File: src/rtl/reservation_station_if.sv
// Issue, CDB and functional-unit signals shared by a reservation station and its neighbours.
// The slave modport is the station's view; master is the issue stage / FU / CDB side.
interface reservation_station_if;
   logic        issue_valid;
   logic        issue_ready;
   logic [15:0] issue_instr;
   logic [15:0] issue_vj;
   logic [2:0]  issue_qj;
   logic [15:0] issue_vk;
   logic [2:0]  issue_qk;
   logic [2:0]  issue_tag;
   logic        full;
   logic        cdb_valid;
   logic [2:0]  cdb_tag;
   logic [15:0] cdb_data;
   logic        fu_available;
   logic        fu_done;
   logic        fu_instr_in;
   logic [15:0] fu_instruction;
   logic [2:0]  fu_code;
   logic [15:0] fu_r2;
   logic [15:0] fu_r1;

   modport slave (
      input  issue_valid, issue_instr, issue_vj, issue_qj, issue_vk, issue_qk,
      input  cdb_valid, cdb_tag, cdb_data, fu_available, fu_done,
      output issue_ready, issue_tag, full,
      output fu_instr_in, fu_instruction, fu_code, fu_r2, fu_r1
   );

   modport master (
      output issue_valid, issue_instr, issue_vj, issue_qj, issue_vk, issue_qk,
      output cdb_valid, cdb_tag, cdb_data, fu_available, fu_done,
      input  issue_ready, issue_tag, full,
      input  fu_instr_in, fu_instruction, fu_code, fu_r2, fu_r1
   );
endinterface

File: src/rtl/reservation_station.sv
// Tomasulo reservation station: buffers issued instructions, snoops the CDB for missing
// operands and hands one ready entry at a time to its functional unit.
module reservation_station #(
   parameter int DEPTH    = 3,
   parameter int BASE_TAG = 1
) (
   input  logic                clock,
   input  logic                reset,
   reservation_station_if.slave bus
);
   typedef struct packed {
      logic        valid;
      logic [15:0] instr;
      logic [15:0] vj;
      logic [2:0]  qj;
      logic [15:0] vk;
      logic [2:0]  qk;
   } entry_t;

   typedef enum logic {IDLE, WAIT} state_t;

   entry_t     ent [DEPTH];
   entry_t     sel;
   state_t     state, state_next;
   logic [2:0] free_idx, rdy_idx;
   logic       any_ready, full_int, issue_accept, dispatch;

   // Lowest-index free slot and lowest-index ready slot, both from registered state.
   // NOTE: every always_comb output gets a default first so no latch is inferred.
   always_comb begin
      full_int  = 1'b1;
      free_idx  = '0;
      rdy_idx   = '0;
      any_ready = 1'b0;
      sel       = '0;
      for (int i = DEPTH - 1; i >= 0; i--) begin
         if (!ent[i].valid) begin
            full_int = 1'b0;
            free_idx = 3'(i);
         end
         if (ent[i].valid && ent[i].qj == 3'd0 && ent[i].qk == 3'd0) begin
            any_ready = 1'b1;
            rdy_idx   = 3'(i);
            sel       = ent[i];
         end
      end
   end

   assign issue_accept    = bus.issue_valid && !full_int;
   assign bus.full        = full_int;
   assign bus.issue_ready = !full_int;
   assign bus.issue_tag   = 3'(BASE_TAG) + free_idx;

   always_comb begin
      state_next = state;
      dispatch   = 1'b0;
      case (state)
         IDLE: if (bus.fu_available && any_ready) begin
            dispatch   = 1'b1;
            state_next = WAIT;
         end
         WAIT: if (bus.fu_done) state_next = IDLE;
      endcase
   end

   // NOTE: sequential state uses non-blocking assignments so all flops update together.
   always_ff @(posedge clock or posedge reset) begin
      if (reset) state <= IDLE;
      else       state <= state_next;
   end

   always_ff @(posedge clock or posedge reset) begin
      if (reset) begin
         bus.fu_instr_in    <= 1'b0;
         bus.fu_instruction <= '0;
         bus.fu_code        <= '0;
         bus.fu_r2          <= '0;
         bus.fu_r1          <= '0;
      end else begin
         bus.fu_instr_in <= dispatch;
         if (dispatch) begin
            bus.fu_instruction <= sel.instr;
            bus.fu_code        <= 3'(BASE_TAG) + rdy_idx;
            bus.fu_r2          <= sel.vj;
            bus.fu_r1          <= sel.vk;
         end
      end
   end

   // NOTE: the entry array is a handful of flops, so all of it is reset, not just valid.
   always_ff @(posedge clock or posedge reset) begin
      if (reset) begin
         for (int i = 0; i < DEPTH; i++) ent[i] <= '0;
      end else begin
         for (int i = 0; i < DEPTH; i++) begin
            if (ent[i].valid) begin
               if (bus.cdb_valid && ent[i].qj != 3'd0 && ent[i].qj == bus.cdb_tag) begin
                  ent[i].vj <= bus.cdb_data;
                  ent[i].qj <= 3'd0;
               end
               if (bus.cdb_valid && ent[i].qk != 3'd0 && ent[i].qk == bus.cdb_tag) begin
                  ent[i].vk <= bus.cdb_data;
                  ent[i].qk <= 3'd0;
               end
               if (dispatch && 3'(i) == rdy_idx) ent[i].valid <= 1'b0;
            end else if (issue_accept && 3'(i) == free_idx) begin
               // An operand broadcast in the issue cycle is captured directly.
               ent[i].valid <= 1'b1;
               ent[i].instr <= bus.issue_instr;
               if (bus.issue_qj != 3'd0 && bus.cdb_valid && bus.cdb_tag == bus.issue_qj) begin
                  ent[i].vj <= bus.cdb_data;
                  ent[i].qj <= 3'd0;
               end else begin
                  ent[i].vj <= bus.issue_vj;
                  ent[i].qj <= bus.issue_qj;
               end
               if (bus.issue_qk != 3'd0 && bus.cdb_valid && bus.cdb_tag == bus.issue_qk) begin
                  ent[i].vk <= bus.cdb_data;
                  ent[i].qk <= 3'd0;
               end else begin
                  ent[i].vk <= bus.issue_vk;
                  ent[i].qk <= bus.issue_qk;
               end
            end
         end
      end
   end
endmodule

File: src/flat_wrapper.sv
// flat-port wrapper written by rule: the top's interface ports become plain ports
module reservation_station_flat 
#(
   parameter int DEPTH    = 3,
   parameter int BASE_TAG = 1
)
  (clock, reset, bus_issue_valid, bus_issue_instr, bus_issue_vj, bus_issue_qj, bus_issue_vk, bus_issue_qk, bus_cdb_valid, bus_cdb_tag, bus_cdb_data, bus_fu_available, bus_fu_done, bus_issue_ready, bus_issue_tag, bus_full, bus_fu_instr_in, bus_fu_instruction, bus_fu_code, bus_fu_r2, bus_fu_r1);
  reservation_station_if bus_i ();
  input  logic clock;
  input  logic reset;
  input wire logic [$bits(bus_i.issue_valid)-1:0] bus_issue_valid;
  input wire logic [$bits(bus_i.issue_instr)-1:0] bus_issue_instr;
  input wire logic [$bits(bus_i.issue_vj)-1:0] bus_issue_vj;
  input wire logic [$bits(bus_i.issue_qj)-1:0] bus_issue_qj;
  input wire logic [$bits(bus_i.issue_vk)-1:0] bus_issue_vk;
  input wire logic [$bits(bus_i.issue_qk)-1:0] bus_issue_qk;
  input wire logic [$bits(bus_i.cdb_valid)-1:0] bus_cdb_valid;
  input wire logic [$bits(bus_i.cdb_tag)-1:0] bus_cdb_tag;
  input wire logic [$bits(bus_i.cdb_data)-1:0] bus_cdb_data;
  input wire logic [$bits(bus_i.fu_available)-1:0] bus_fu_available;
  input wire logic [$bits(bus_i.fu_done)-1:0] bus_fu_done;
  output wire logic [$bits(bus_i.issue_ready)-1:0] bus_issue_ready;
  output wire logic [$bits(bus_i.issue_tag)-1:0] bus_issue_tag;
  output wire logic [$bits(bus_i.full)-1:0] bus_full;
  output wire logic [$bits(bus_i.fu_instr_in)-1:0] bus_fu_instr_in;
  output wire logic [$bits(bus_i.fu_instruction)-1:0] bus_fu_instruction;
  output wire logic [$bits(bus_i.fu_code)-1:0] bus_fu_code;
  output wire logic [$bits(bus_i.fu_r2)-1:0] bus_fu_r2;
  output wire logic [$bits(bus_i.fu_r1)-1:0] bus_fu_r1;
  assign bus_i.issue_valid = bus_issue_valid;
  assign bus_i.issue_instr = bus_issue_instr;
  assign bus_i.issue_vj = bus_issue_vj;
  assign bus_i.issue_qj = bus_issue_qj;
  assign bus_i.issue_vk = bus_issue_vk;
  assign bus_i.issue_qk = bus_issue_qk;
  assign bus_i.cdb_valid = bus_cdb_valid;
  assign bus_i.cdb_tag = bus_cdb_tag;
  assign bus_i.cdb_data = bus_cdb_data;
  assign bus_i.fu_available = bus_fu_available;
  assign bus_i.fu_done = bus_fu_done;
  assign bus_issue_ready = bus_i.issue_ready;
  assign bus_issue_tag = bus_i.issue_tag;
  assign bus_full = bus_i.full;
  assign bus_fu_instr_in = bus_i.fu_instr_in;
  assign bus_fu_instruction = bus_i.fu_instruction;
  assign bus_fu_code = bus_i.fu_code;
  assign bus_fu_r2 = bus_i.fu_r2;
  assign bus_fu_r1 = bus_i.fu_r1;
  reservation_station #(.DEPTH(DEPTH), .BASE_TAG(BASE_TAG)) u_core (.clock(clock), .reset(reset), .bus(bus_i));
endmodule
File: config.mk
export PLATFORM = asap7
export DESIGN_NAME = reservation_station_flat
export DESIGN_NICKNAME = d
export VERILOG_FILES = /design/src/rtl/reservation_station_if.sv /design/src/rtl/reservation_station.sv /design/src/flat_wrapper.sv
export SDC_FILE = /design/constraint.sdc
export NUM_CORES = 1
export LEC_CHECK = 0
export BUFFER_PORTS_ARGS = -buffer_cell BUFx4_ASAP7_75t_R
export CORE_ASPECT_RATIO = 0.75
export CORE_MARGIN = 1
export CORE_UTILIZATION = 45
export CORNER = TC
export DETAILED_ROUTE_END_ITERATION = 7
export PLACE_DENSITY = 0.76
export SLEW_MARGIN = 20
export SYNTH_ARGS = -nofsm -noshare
export SYNTH_HDL_FRONTEND = slang
export SYNTH_SLANG_ARGS = --single-unit
export TNS_END_PERCENT = 5
File: constraint.sdc
# times in ps, capacitances in fF
create_clock -name clock -period 770 [get_ports clock]
set_input_delay 154 -clock clock [delete_from_list [all_inputs] [get_ports clock]]
set_output_delay 154 -clock clock [all_outputs]
set_load 1 [all_outputs]
==> Yosys cells after proc, flatten, opt, wreduce, memory -nomap -nowiden <==
Cells that the tools add are included.
W data, S select, Z words.
{ "word_totals": {"n_memories": 0, "romBits": 0, "reg_bits": 218, "output_inout_bits": 57, "input_bits": 79, "ram_bits": 0, "latch_bits": 0, "wordCells": 146} }
{ "op_classes": {"shifts": 0, "muxes": 39, "n_addsub": 2, "mul": 0, "n_div": 0, "n_eq_ne": 18, "bitwise_logic": 4, "n_lt_le_gt_ge": 0, "reduce_logical": 59} }
{ "op_table": {"columns": ["op", "count"], "rows": [
  ["$mux W55", 3],
  ["$mux W54", 3],
  ["$mux W19", 8],
  ["$mux W38", 3],
  ["$logic_and A1 B1 Y1", 30],
  ["$eq A3 B3 Y1", 8],
  ["$logic_not A3 Y1", 8],
  ["$reduce_bool A3 Y1", 8],
  ["$reduce_and A2 Y1", 9],
  ["$mux W1", 15],
  ["$mux W2", 6],
  ["$ne A2 B2 Y1 const B", 6],
  ["$add A1 B2 Y3 const A", 2],
  ["$reduce_bool A2 Y1", 3],
  ["$eq A1 B2 Y1 const A", 2],
  ["$eq A2 B2 Y1 const A", 2],
  ["$not A1 Y1", 4],
  ["$pmux W1 S2", 1],
  ["$logic_not A1 Y1", 1]
]} }

==> Longest topological paths before layout <==
Gate-level depths: netlist (run 1).
{ "logic_depth": {"depth_word": 12, "mapped_depth": 9, "mapped_depth_nobuf": 5} }

==> Worst setup path after synthesis (run 1) <==
Ideal clock, no wire load.
{ "synth_timing": {"path_kind": "input-to-reg", "start": "input port bus_issue_qj[2]", "end": "register u_core.ent[132] (netlist name)", "n_path_buf": 2, "setup_ps": 19.2, "path_slack_ps": 400.1, "t_arrival_ps": 350.7, "t_required_ps": 750.8, "path_stages": 7, "cell_sequence": "XNOR2x1 > OA211x2 > BUFx3 > NAND3x2 > AND2x2 > BUFx2 > AO222x2"} }
{ "synth_between": {"elab_chain_len": 6, "word_cells_on_any_way": 7, "classes_between": "eq/ne (1); mux (3); reduce/logical (3)"} }
{ "synth_rtl": {"columns": ["element", "line_no", "text"], "rows": [
  ["start: declaration", "flat_wrapper.sv:14", "input wire logic [$bits(bus_i.issue_qj)-1:0] bus_issue_qj;"],
  ["$reduce_bool A3 Y1", "reservation_station.sv:110", "if (bus.issue_qj != 3'd0 && bus.cdb_valid && bus.cdb_tag == bus.issue_qj) begin"],
  ["$logic_and A1 B1 Y1", "reservation_station.sv:110", null],
  ["$logic_and A1 B1 Y1 (*)", "reservation_station.sv:110", null],
  ["$mux W19 (*)", "reservation_station.sv:110", null],
  ["$mux W55 (*)", "reservation_station.sv:106", "end else if (issue_accept && 3'(i) == free_idx) begin"],
  ["$mux W38 (*)", "reservation_station.sv:96", "if (ent[i].valid) begin"],
  ["end: declaration", "reservation_station.sv:22", "entry_t ent [DEPTH];"]
]} }
Mark *: on every way between the ends. The rest lies on a longest branch, timed or not. The select of a mux whose other input is x is not followed.
A chain may end at the register's enable or synchronous reset.

==> Worst setup path after layout (run 1) <==
{ "layout_timing": {"start": "register u_core.ent[109] (netlist name)", "end": "register u_core.bus.fu_instruction[5] (netlist name)"} }
{ "layout_between": {"elab_chain_len": 7, "word_cells_on_any_way": 9, "classes_between": "mux (6); reduce/logical (3)"} }
{ "layout_rtl": {"columns": ["element", "line_no", "text"], "rows": [
  ["$logic_and A1 B1 Y1 (*) (2 in a row)", "reservation_station.sv:41", "if (ent[i].valid && ent[i].qj == 3'd0 && ent[i].qk == 3'd0) begin"],
  ["$mux W1 (2 in a row)", "reservation_station.sv:41", null],
  ["$logic_and A1 B1 Y1", "reservation_station.sv:58", "IDLE: if (bus.fu_available && any_ready) begin"],
  ["$mux W1", "reservation_station.sv:58", null],
  ["$mux W1", "reservation_station.sv:57", "case (state)"]
]} }
Mark *: on every way between the ends. The rest lies on a longest branch, timed or not.

==> results of run 1 <==
state kept, by name (all words and copies together) (netlist names):
signal and cells:
u_core.bus.fu_r1 16, u_core.bus.fu_instr_in 1, u_core.state 1, u_core.ent 165, u_core.bus.fu_r2 16, u_core.bus.fu_code 2
u_core.bus.fu_instruction 16
cells in the mapped netlist (19+ instances only):
library cell and count:
AND4x1 38, AO221x1 122, AND3x1 126, AO21x1 38, BUFx2 67, NAND2x1 41, BUFx3 19, AND2x2 44
DFFASRHQNx1 217, INVx1 217, OA21x2 92, OR2x2 59
final timing paths:
kind	from	to	slack, ps
max	u_core.ent[109]	u_core.bus.fu_instruction[5]	224
min	u_core.bus.fu_code[0]	u_core.bus.fu_code[0]	60
max reg2reg	u_core.ent[109]	u_core.bus.fu_instruction[5]	224
min reg2reg	u_core.bus.fu_code[0]	u_core.bus.fu_code[0]	60
max in group asynchronous	reset	u_core.bus.fu_r2[14]	437
min in group asynchronous	reset	u_core.state	95
through the flow:
stage | util, % | area [um2] | cells | setup slack, ps
5_1_grt | 53.1 | 201 | 1637 | 207
3_3_place_gp | 51.2 | 194 | 1606 | 236
4_1_cts | 53.0 | 201 | 1635 | 237
6_report | 53.1 | 201 | 1637 | 224
3_5_place_dp | 51.5 | 196 | 1613 | 237
2_1_floorplan | - | 184 | 1431 | 19.8
critical path: stages, from the launching register on:
cell and delay, ps:
DFFASRHQNx1 97, INVx2 58, AND3x1 57, BUFx3 50, OA21x2 44, NOR2x1 95, BUFx3 71, OA21x2 36
power breakdown:
group / internal [W] / switching, W
Clock: 0.000139 / 0.000120
Combinational: 0.000485 / 0.000448
Sequential: 0.000561 / 0.0000788
Total: 0.00119 / 0.000647
cell type report:
cell class	count	area, um2	area share, %
Tap cell	124	3.62	1.79
Multi-Input combinational cell	681	74.3	36.9
Tie cell	219	9.58	4.75
Inverter	219	9.65	4.79
Timing Repair Buffer	155	16.6	8.24
Clock buffer	20	5.07	2.52
Sequential cell	217	82.3	40.8
Clock inverter	2	0.423	0.210
kinds of logic (layout without fill, tap and decap cells):
logic type	count (synthesis)	count (layout)	share of synthesized area [%]
other	2	219	0.0502
and+or+nand+nor	341	341	17.8
buffers and inverters	314	396	10.2
xor gates and xnor gates	17	17	1.65
AOI/OAI and AO/OA	323	323	23.1
DFF	217	217	47.2
routing by layer:
layer | vias up | routed length [um]
M7 | - | 0
M6 | 0 | 2
M5 | 4 | 157
M4 | 168 | 806
M3 | 1509 | 2110
M2 | 7388 | 1500
M1 | 4602 | -
==> run metrics, run 1 <==
GRT Util Overall=between 10% and 20%; Critical Path AT=just over 600 ps; endpoints failing setup=0; die area=between 400 and 500 um2; worst clock skew=between 7 and 8 ps; Reg clk slew, reported paths=between 15 and 20 ps; GR Util M4=around 3.6%; hold depth=1; Initial DRC Count=roughly 570; post-synth top area cell=DFFASRHQNx1; Rel. slew slack=between 30% and 40%; CTS tree=built; Final nets=1586; post-CTS setup buffers=0; crit path time final=546 ps; asr flop ratio synth=100%; power per standard cell area=about 9000 nW/um2; fill count=between 1500 and 2000; Clock Latency Late Sink=slightly above 80 ps; Final period util=~71%; TritonCTS buffer count=14; largest net degree at the start of global routing=roughly 110; WL/cell=~2.8 um; max-cap violations=0; largest cells by area after synthesis=DFFASRHQNx1 (47%), AO221x1 (10%), AND3x1 (6.3%), INVx1 (5.4%), OA21x2 (5.4%); Post-Route WL=between 4 and 5 mm; crit-path max FO=25; worst slew pin tran=220 ps; first-pass GRT wire length=approximately 7 mm; # hold bufs at CTS=0; Initial Util=45.9%; Via Count=around 14000; outcome=finished, final reports clean; busiest grt layer=M2; Die Ht=19.0 um; Mapped Area=roughly 170 um2; unrepaired setup endpoints after global routing=false; Leakage=134 nW; Yosys reg bits=about 220; Root Driver=BUFx8; final-report max-slew violation count=0; global routing usage on M2=about 29%; DR pass1 iterations=5; GRT overflow=0; sequential area share after synthesis=approximately 47%; fmax=1830 MHz; drt drc=0; Yosys warning total=1; Pwr Total=~0.0018 W; main flop type after synthesis=DFFASRHQNx1; setup TNS=0 ps; Die X=24.7 um; Rows=62; worst vdd ir=around 3100 uV; unique cell type count in the Yosys netlist=45; crit start category=flip-flop; most frequent cells in the layout=DFFASRHQNx1 (217), TIEHIx1 (217), INVx1 (216), BUFx4 (133), AND3x1 (126); Longest Clk Path Bufs=3; reg2reg path depth=7; Final ANT Viol Nets=0; num ports=approximately 140; crit end category=flip-flop; vias in the first global route=between 10000 and 15000; worst hold path type=flip-flop to flip-flop; critical path type=flip-flop to flip-flop; H-tree depth=1; area grow syn2layout=15.5%; share of cells above drive strength 1=27.5%; via-per-instance ratio=about 8.4; worst hold margin=approximately 60 ps; Critical Path RT=831 ps; port bufs=about 130; GPL Wtd Cong=slightly below 0.6; # clock sinks=~220; post-synth top area share=between 40% and 50%; Syn Area/Cell=between 0.1 and 0.15 um2; Gate Count Post-Synth=roughly 1200; cts repair resizes=0; Ant. Diodes=0; M3 Usage GRT=22.0%; Core ar.=380 um2; DP HPWL=just over 3 mm; Hold Fails Final Rpt=0
Power figures use the tool's default switching activity.
==> run 2, diff against run 1 <==
ABC_AREA = 1   (was unset)
clock period = 550 ps   (was 770 ps; I/O delays follow)
==> run metrics, run 2 <==
outcome=finished, final reports clean; Pwr Total=0.00286 W (+56%); crit-path max FO=15 (-40%); largest cells by area after synthesis=DFFASRHQNx1 (38%), NOR2x1 (10%), OAI21x1 (9.5%), AOI21x1 (7.3%), NAND2x1 (6.8%); crit end category=output pin; max FFs per register=165 (unchanged); max-cap violations=0 (unchanged); Rows=70 (+13%); Final ANT Viol Nets=0 (unchanged); clock share of power=12.5% (-1.7 points); area grow syn2layout=13.4%; Longest Clk Path Bufs=3 (unchanged); Largest Register=u_core.ent; post-layout util=51.4% (-1.7 points); critical path type=flip-flop to output pin; routed length on M4=734 um (-8.9%); M3 wire length=2.65 mm (+25%); Via Count=15900 (+17%); worst slew pin tran=287 ps (+67.5 ps); final-report max-slew violation count=0 (unchanged); Critical Path RT=440 ps (-391 ps); WL M2=1.89 mm (+26%); Comb power frac=53.6% (+2.7 points); most common cell after layout, fill and taps aside=NOR2x1; most frequent cells in the layout=NOR2x1 (257), INVx1 (234), DFFASRHQNx1 (217), TIEHIx1 (217), OAI21x1 (177); Leakage=165 nW (+23%); endpoints failing setup=0 (unchanged); Mapped Area=217 um2 (+24%); Final nets=2059 (+30%); Final period util=81.6%; main flop type after synthesis=DFFASRHQNx1; Rel. slew slack=10.2% (-21 points); worst vdd ir=3780 uV (+21%); Synth top cells by count=NOR2x1 (257), INVx1 (235), DFFASRHQNx1 (217); NetSw=0.00124 W (+91%); first-pass GRT wire length=8.20 mm (+20%); Die Ht=21.0 um (+10%); Root Driver=BUFx8; # clock sinks=217 (unchanged); Switching Share=43.3% (+8.0 points); fmax=2230 MHz; drt drc=0 (unchanged); post-CTS setup buffers=0 (unchanged); num ports=136 (unchanged); DR pass1 iterations=6 (+1); sequential share of power=33.9% (-1.0 points); crit start category=flip-flop; DP HPWL=3.83 mm (+24%); power per standard cell area=11600 nW/um2 (+28%); share of cells above drive strength 1=17.7% (-9.8 points); r2r startpoint=u_core.ent[109]; die area=574 um2 (+22%); Clock Latency Late Sink=84 ps (about the same); GPL Wtd Cong=0.585 (-1.2%); unrepaired setup endpoints after global routing=false; GRT overflow=0 (unchanged); asr flop ratio synth=100% (unchanged); port bufs=133 (unchanged); Initial Util=45.4% (-0.57 points); Initial DRC Count=276 (-51%); largest net degree at the start of global routing=87 (-19%); worst hold path type=primary input to asynchronous set/reset pin; sequential area share after synthesis=38.0% (-9.2 points); Gate Count Post-Synth=1684 (+39%); H-tree depth=1 (unchanged); Yosys warning total=1 (unchanged); Ant. Diodes=0 (unchanged); CTS tree=built; crit path time final=around 450 ps; placed cell count=2140 (+33%); Reg clk slew, reported paths=18 ps (about the same); vias in the first global route=14900 (+25%); Critical Path AT=339 ps (-268 ps); unique cell type count in the Yosys netlist=29 (-36%); # hold bufs at CTS=0 (unchanged); Core ar.=478 um2 (+26%); via-per-instance ratio=7.37 (-12%); GRT Util Overall=11.3% (-0.10 points); TritonCTS buffer count=14 (unchanged); Worst Setup SP=u_core.ent[54]; Die X=27.3 um (+11%); Yosys reg bits=217 (unchanged); WL/cell=2.49 um (-11%); Cell Count, Final, Fillers Out=2163 (+32%); most frequent cell after synthesis=NOR2x1; Hold Fails Final Rpt=0 (unchanged); post-synth top area share=38.0% (-9.2 points); worst clock skew=8.18 ps (+0.332 ps); post-synth top area cell=DFFASRHQNx1; Syn Area/Cell=0.129 um2 (-10%); setup TNS=0 ps (unchanged); internal power=0.00162 W (+37%); cts repair resizes=0 (unchanged); Post-Route WL=5.39 mm (+18%)
-- run 2: per-stage QoR --
step	hold WS, ps	instance area, um2	setup slack [ps]
floorplan	54.3	226	150
global placement	55.6	240	132
CTS	40.0	246	106
detailed placement	57.5	240	129
global route	36.7	246	96.4
finish	36.7	246	101
-- run 2: power groups by stage --
stage	combinational, W	sequential, W	clock, W
6_report	0.00153	0.000969	0.000358
5_1_grt	0.00160	0.000980	0.000371
4_1_cts	0.00153	0.000968	0.000359
3_5_place_dp	0.00152	0.000978	0
3_3_place_gp	0.00151	0.000975	0
2_1_floorplan	0.00126	0.000950	0
-- run 2: cell families (layout without fill, tap and decap cells) --
| kind of cell | count (synthesis) | count (layout) | synth area share [%] |
|---|---|---|---|
| other | 2 | 219 | 0.0404 |
| xor gates and xnor gates | 17 | 17 | 1.26 |
| buffers and inverters | 346 | 432 | 8.65 |
| AOI/OAI and AO/OA | 437 | 437 | 22.5 |
| DFF | 217 | 217 | 38.0 |
| and+or+nand+nor | 665 | 665 | 29.6 |
-- run 2: worst max-delay path, stage by stage, from the launching register on --
cell,delay (ps)
DFFASRHQNx1,105
INVx2,25
BUFx3,44
AND3x1,42
INVx1,10
BUFx4,26
-- run 2: path summary, 6_finish.rpt --
kind	cells past startpoint	slack, ps	endpoint
setup reg to reg	8	135	u_core.ent[5]
hold reg to reg	1	57	u_core.state
hold / removal	2	37	u_core.state
min in group clock	2	43	u_core.state
max in group asynchronous	3	347	u_core.ent[86]
setup / recovery	5	101	bus_issue_ready
-- run 2: area by class of cell --
class | count | area, um2
Inverter | 240 | 10.7
Clock buffer | 18 | 4.72
Multi-Input combinational cell | 1119 | 116
Tap cell | 176 | 5.13
Timing Repair Buffer | 169 | 17.2
Sequential cell | 217 | 82.3
Fill cell | 2442 | 232
Clock inverter | 5 | 0.423
Tie cell | 219 | 9.58
-- run 2: per-layer routing --
metal  GRT usage [%]  up-vias  part of all wire, %
M1                 -     5706                    -
M2              28.1     8838                   35
M3              23.2     1257                   49
M4              2.50      136                   14
M5              1.47        2                  2.3
M6                 0        0                    0
M7                 0        -                    0
==> run 3, diff against run 2 <==
ABC_AREA = 0   (was 1)
PLACE_DENSITY = 0.79   (was 0.76)
clock period = 403 ps   (was 550 ps; I/O delays follow)
==> run metrics, run 3 (synthesis gave the netlist of run 1 again) <==
# clock sinks=217 (unchanged); outcome=finished, final reports clean; Final period util=91.2%; Initial Util=45.9% (+0.57 points); num ports=136 (unchanged); worst clock skew=7.31 ps (-0.876 ps); crit path max-delay cell type=DFFASRHQNx1; cells along the critical path=INVx2 > AND3x1 > BUFx3 > OA21x2 > NOR2x1 > BUFx3 > OA21x2; area grow syn2layout=16.3%; via-per-instance ratio=8.31 (+13%); M3 wire length=2.16 mm (-18%); Critical Path RT=476 ps (+36 ps); Final nets=1604 (-22%); fill count=1893 (-22%); max FFs per register=165 (unchanged); port bufs=133 (unchanged); Initial DRC Count=527 (+91%); worst slew pin tran=234 ps (-53.2 ps); Final ANT Viol Nets=0 (unchanged); Post-Route WL=4.68 mm (-13%); worst hold margin=12.3 ps (-24.5 ps); setup ws final=35.5 ps (-65.5 ps); Root Driver=BUFx8; unrepaired setup endpoints after global routing=false; crit path time final=about 370 ps; WL/cell=2.83 um (+13%); WL M2=1.48 mm (-21%); TritonCTS buffer count=14 (unchanged); Die X=24.7 um (-9.5%); Max stage delay on crit path=66 ps (-39 ps); crit-path max FO=28 (+13); Clock Latency Late Sink=83 ps (about the same); DP Area=197 um2 (-18%); # hold bufs at CTS=0 (unchanged); GRT Util Overall=11.7% (+0.37 points); DP HPWL=3.07 mm (-20%); endpoints failing setup=0 (unchanged); fmax=between 2000 and 3000 MHz; drt drc=0 (unchanged); crit end category=flip-flop; post-route cell area=203 um2 (-17%); worst slack, placed=32.3 ps (-96.3 ps); vias in the first global route=12500 (-17%); final-report max-slew violation count=0 (unchanged); first-pass GRT wire length=6.96 mm (-15%); Reg clk slew, reported paths=16 ps (about the same); routed length on M4=837 um (+14%); crit start category=flip-flop; Die Ht=19.0 um (-9.3%); Ant. Diodes=0 (unchanged); share of cells above drive strength 1=28.3% (+11 points); Leakage=136 nW (-18%); DR pass1 iterations=6 (unchanged); Top delay family on crit path=buffers and inverters; Rel. slew slack=26.8% (+17 points); Critical Path AT=441 ps (+102 ps); worst hold path type=primary input to flip-flop; WP buf/inv=3 (-1); power per standard cell area=17400 nW/um2 (+50%); H-tree depth=1 (unchanged); worst vdd ir=5750 uV (+52%); Hold Fails Final Rpt=0 (unchanged); cts repair resizes=0 (unchanged); setup TNS=0 ps (unchanged); Core ar.=380 um2 (-21%); die area=471 um2 (-18%); max-cap violations=0 (unchanged); post-CTS setup buffers=0 (unchanged); largest net degree at the start of global routing=75 (-14%); most frequent cells in the layout=DFFASRHQNx1 (217), TIEHIx1 (217), INVx1 (216), BUFx4 (133), AND3x1 (126); CTS tree=built; Longest Clk Path Bufs=3 (unchanged); Largest Register=u_core.ent; GPL Wtd Cong=0.593 (+1.4%); Rows=62 (-11%); Pwr Total=0.00354 W (+24%); critical path type=flip-flop to flip-flop; Via Count=13800 (-14%); GRT overflow=0 (unchanged)
[run 3: layer usage]
metal | share of wire [%] | up-vias | global-route usage [%]
M1 | - | 4641 | -
M2 | 32 | 7482 | 28.4
M3 | 46 | 1433 | 23.0
M4 | 18 | 201 | 3.42
M5 | 4.1 | 2 | 2.73
M6 | 0 | 0 | 0
M7 | 0 | - | 0
[run 3: metrics by stage]
stage	std cells	utilization (%)
2_1_floorplan	1431	-
3_3_place_gp	1633	51.9
3_5_place_dp	1633	51.9
4_1_cts	1655	53.4
5_1_grt	1655	53.4
6_report	1655	53.4
[run 3: worst paths after layout]
path,start,endpoint,slack [ps],cells after the start
max,u_core.ent[109],u_core.bus.fu_r2[10],36,7
min,bus_fu_done,u_core.state,12,2
max reg2reg,u_core.ent[109],u_core.bus.fu_r2[10],36,7
min reg2reg,u_core.bus.fu_code[0],u_core.bus.fu_code[0],60,1
max in group asynchronous,reset,u_core.bus.fu_r2[15],249,3
min in group asynchronous,reset,u_core.ent[160],21,2
[run 3: report_power, final]
| part | switching [W] | internal [W] |
|---|---|---|
| Clock | 0.000230 | 0.000279 |
| Combinational | 0.000873 | 0.000942 |
| Sequential | 0.000139 | 0.00107 |
[run 3: layout make-up]
class | count | area, um2 | share of cell area [%]
clock inverter | 1 | 0.350 | 0.173
sequential | 217 | 82.3 | 40.6
tap | 124 | 3.62 | 1.78
tie | 219 | 9.58 | 4.72
inverter | 219 | 9.68 | 4.77
timing repair buffer | 173 | 17.7 | 8.71
multi-input combinational | 681 | 74.3 | 36.6
clock buffer | 21 | 5.35 | 2.64
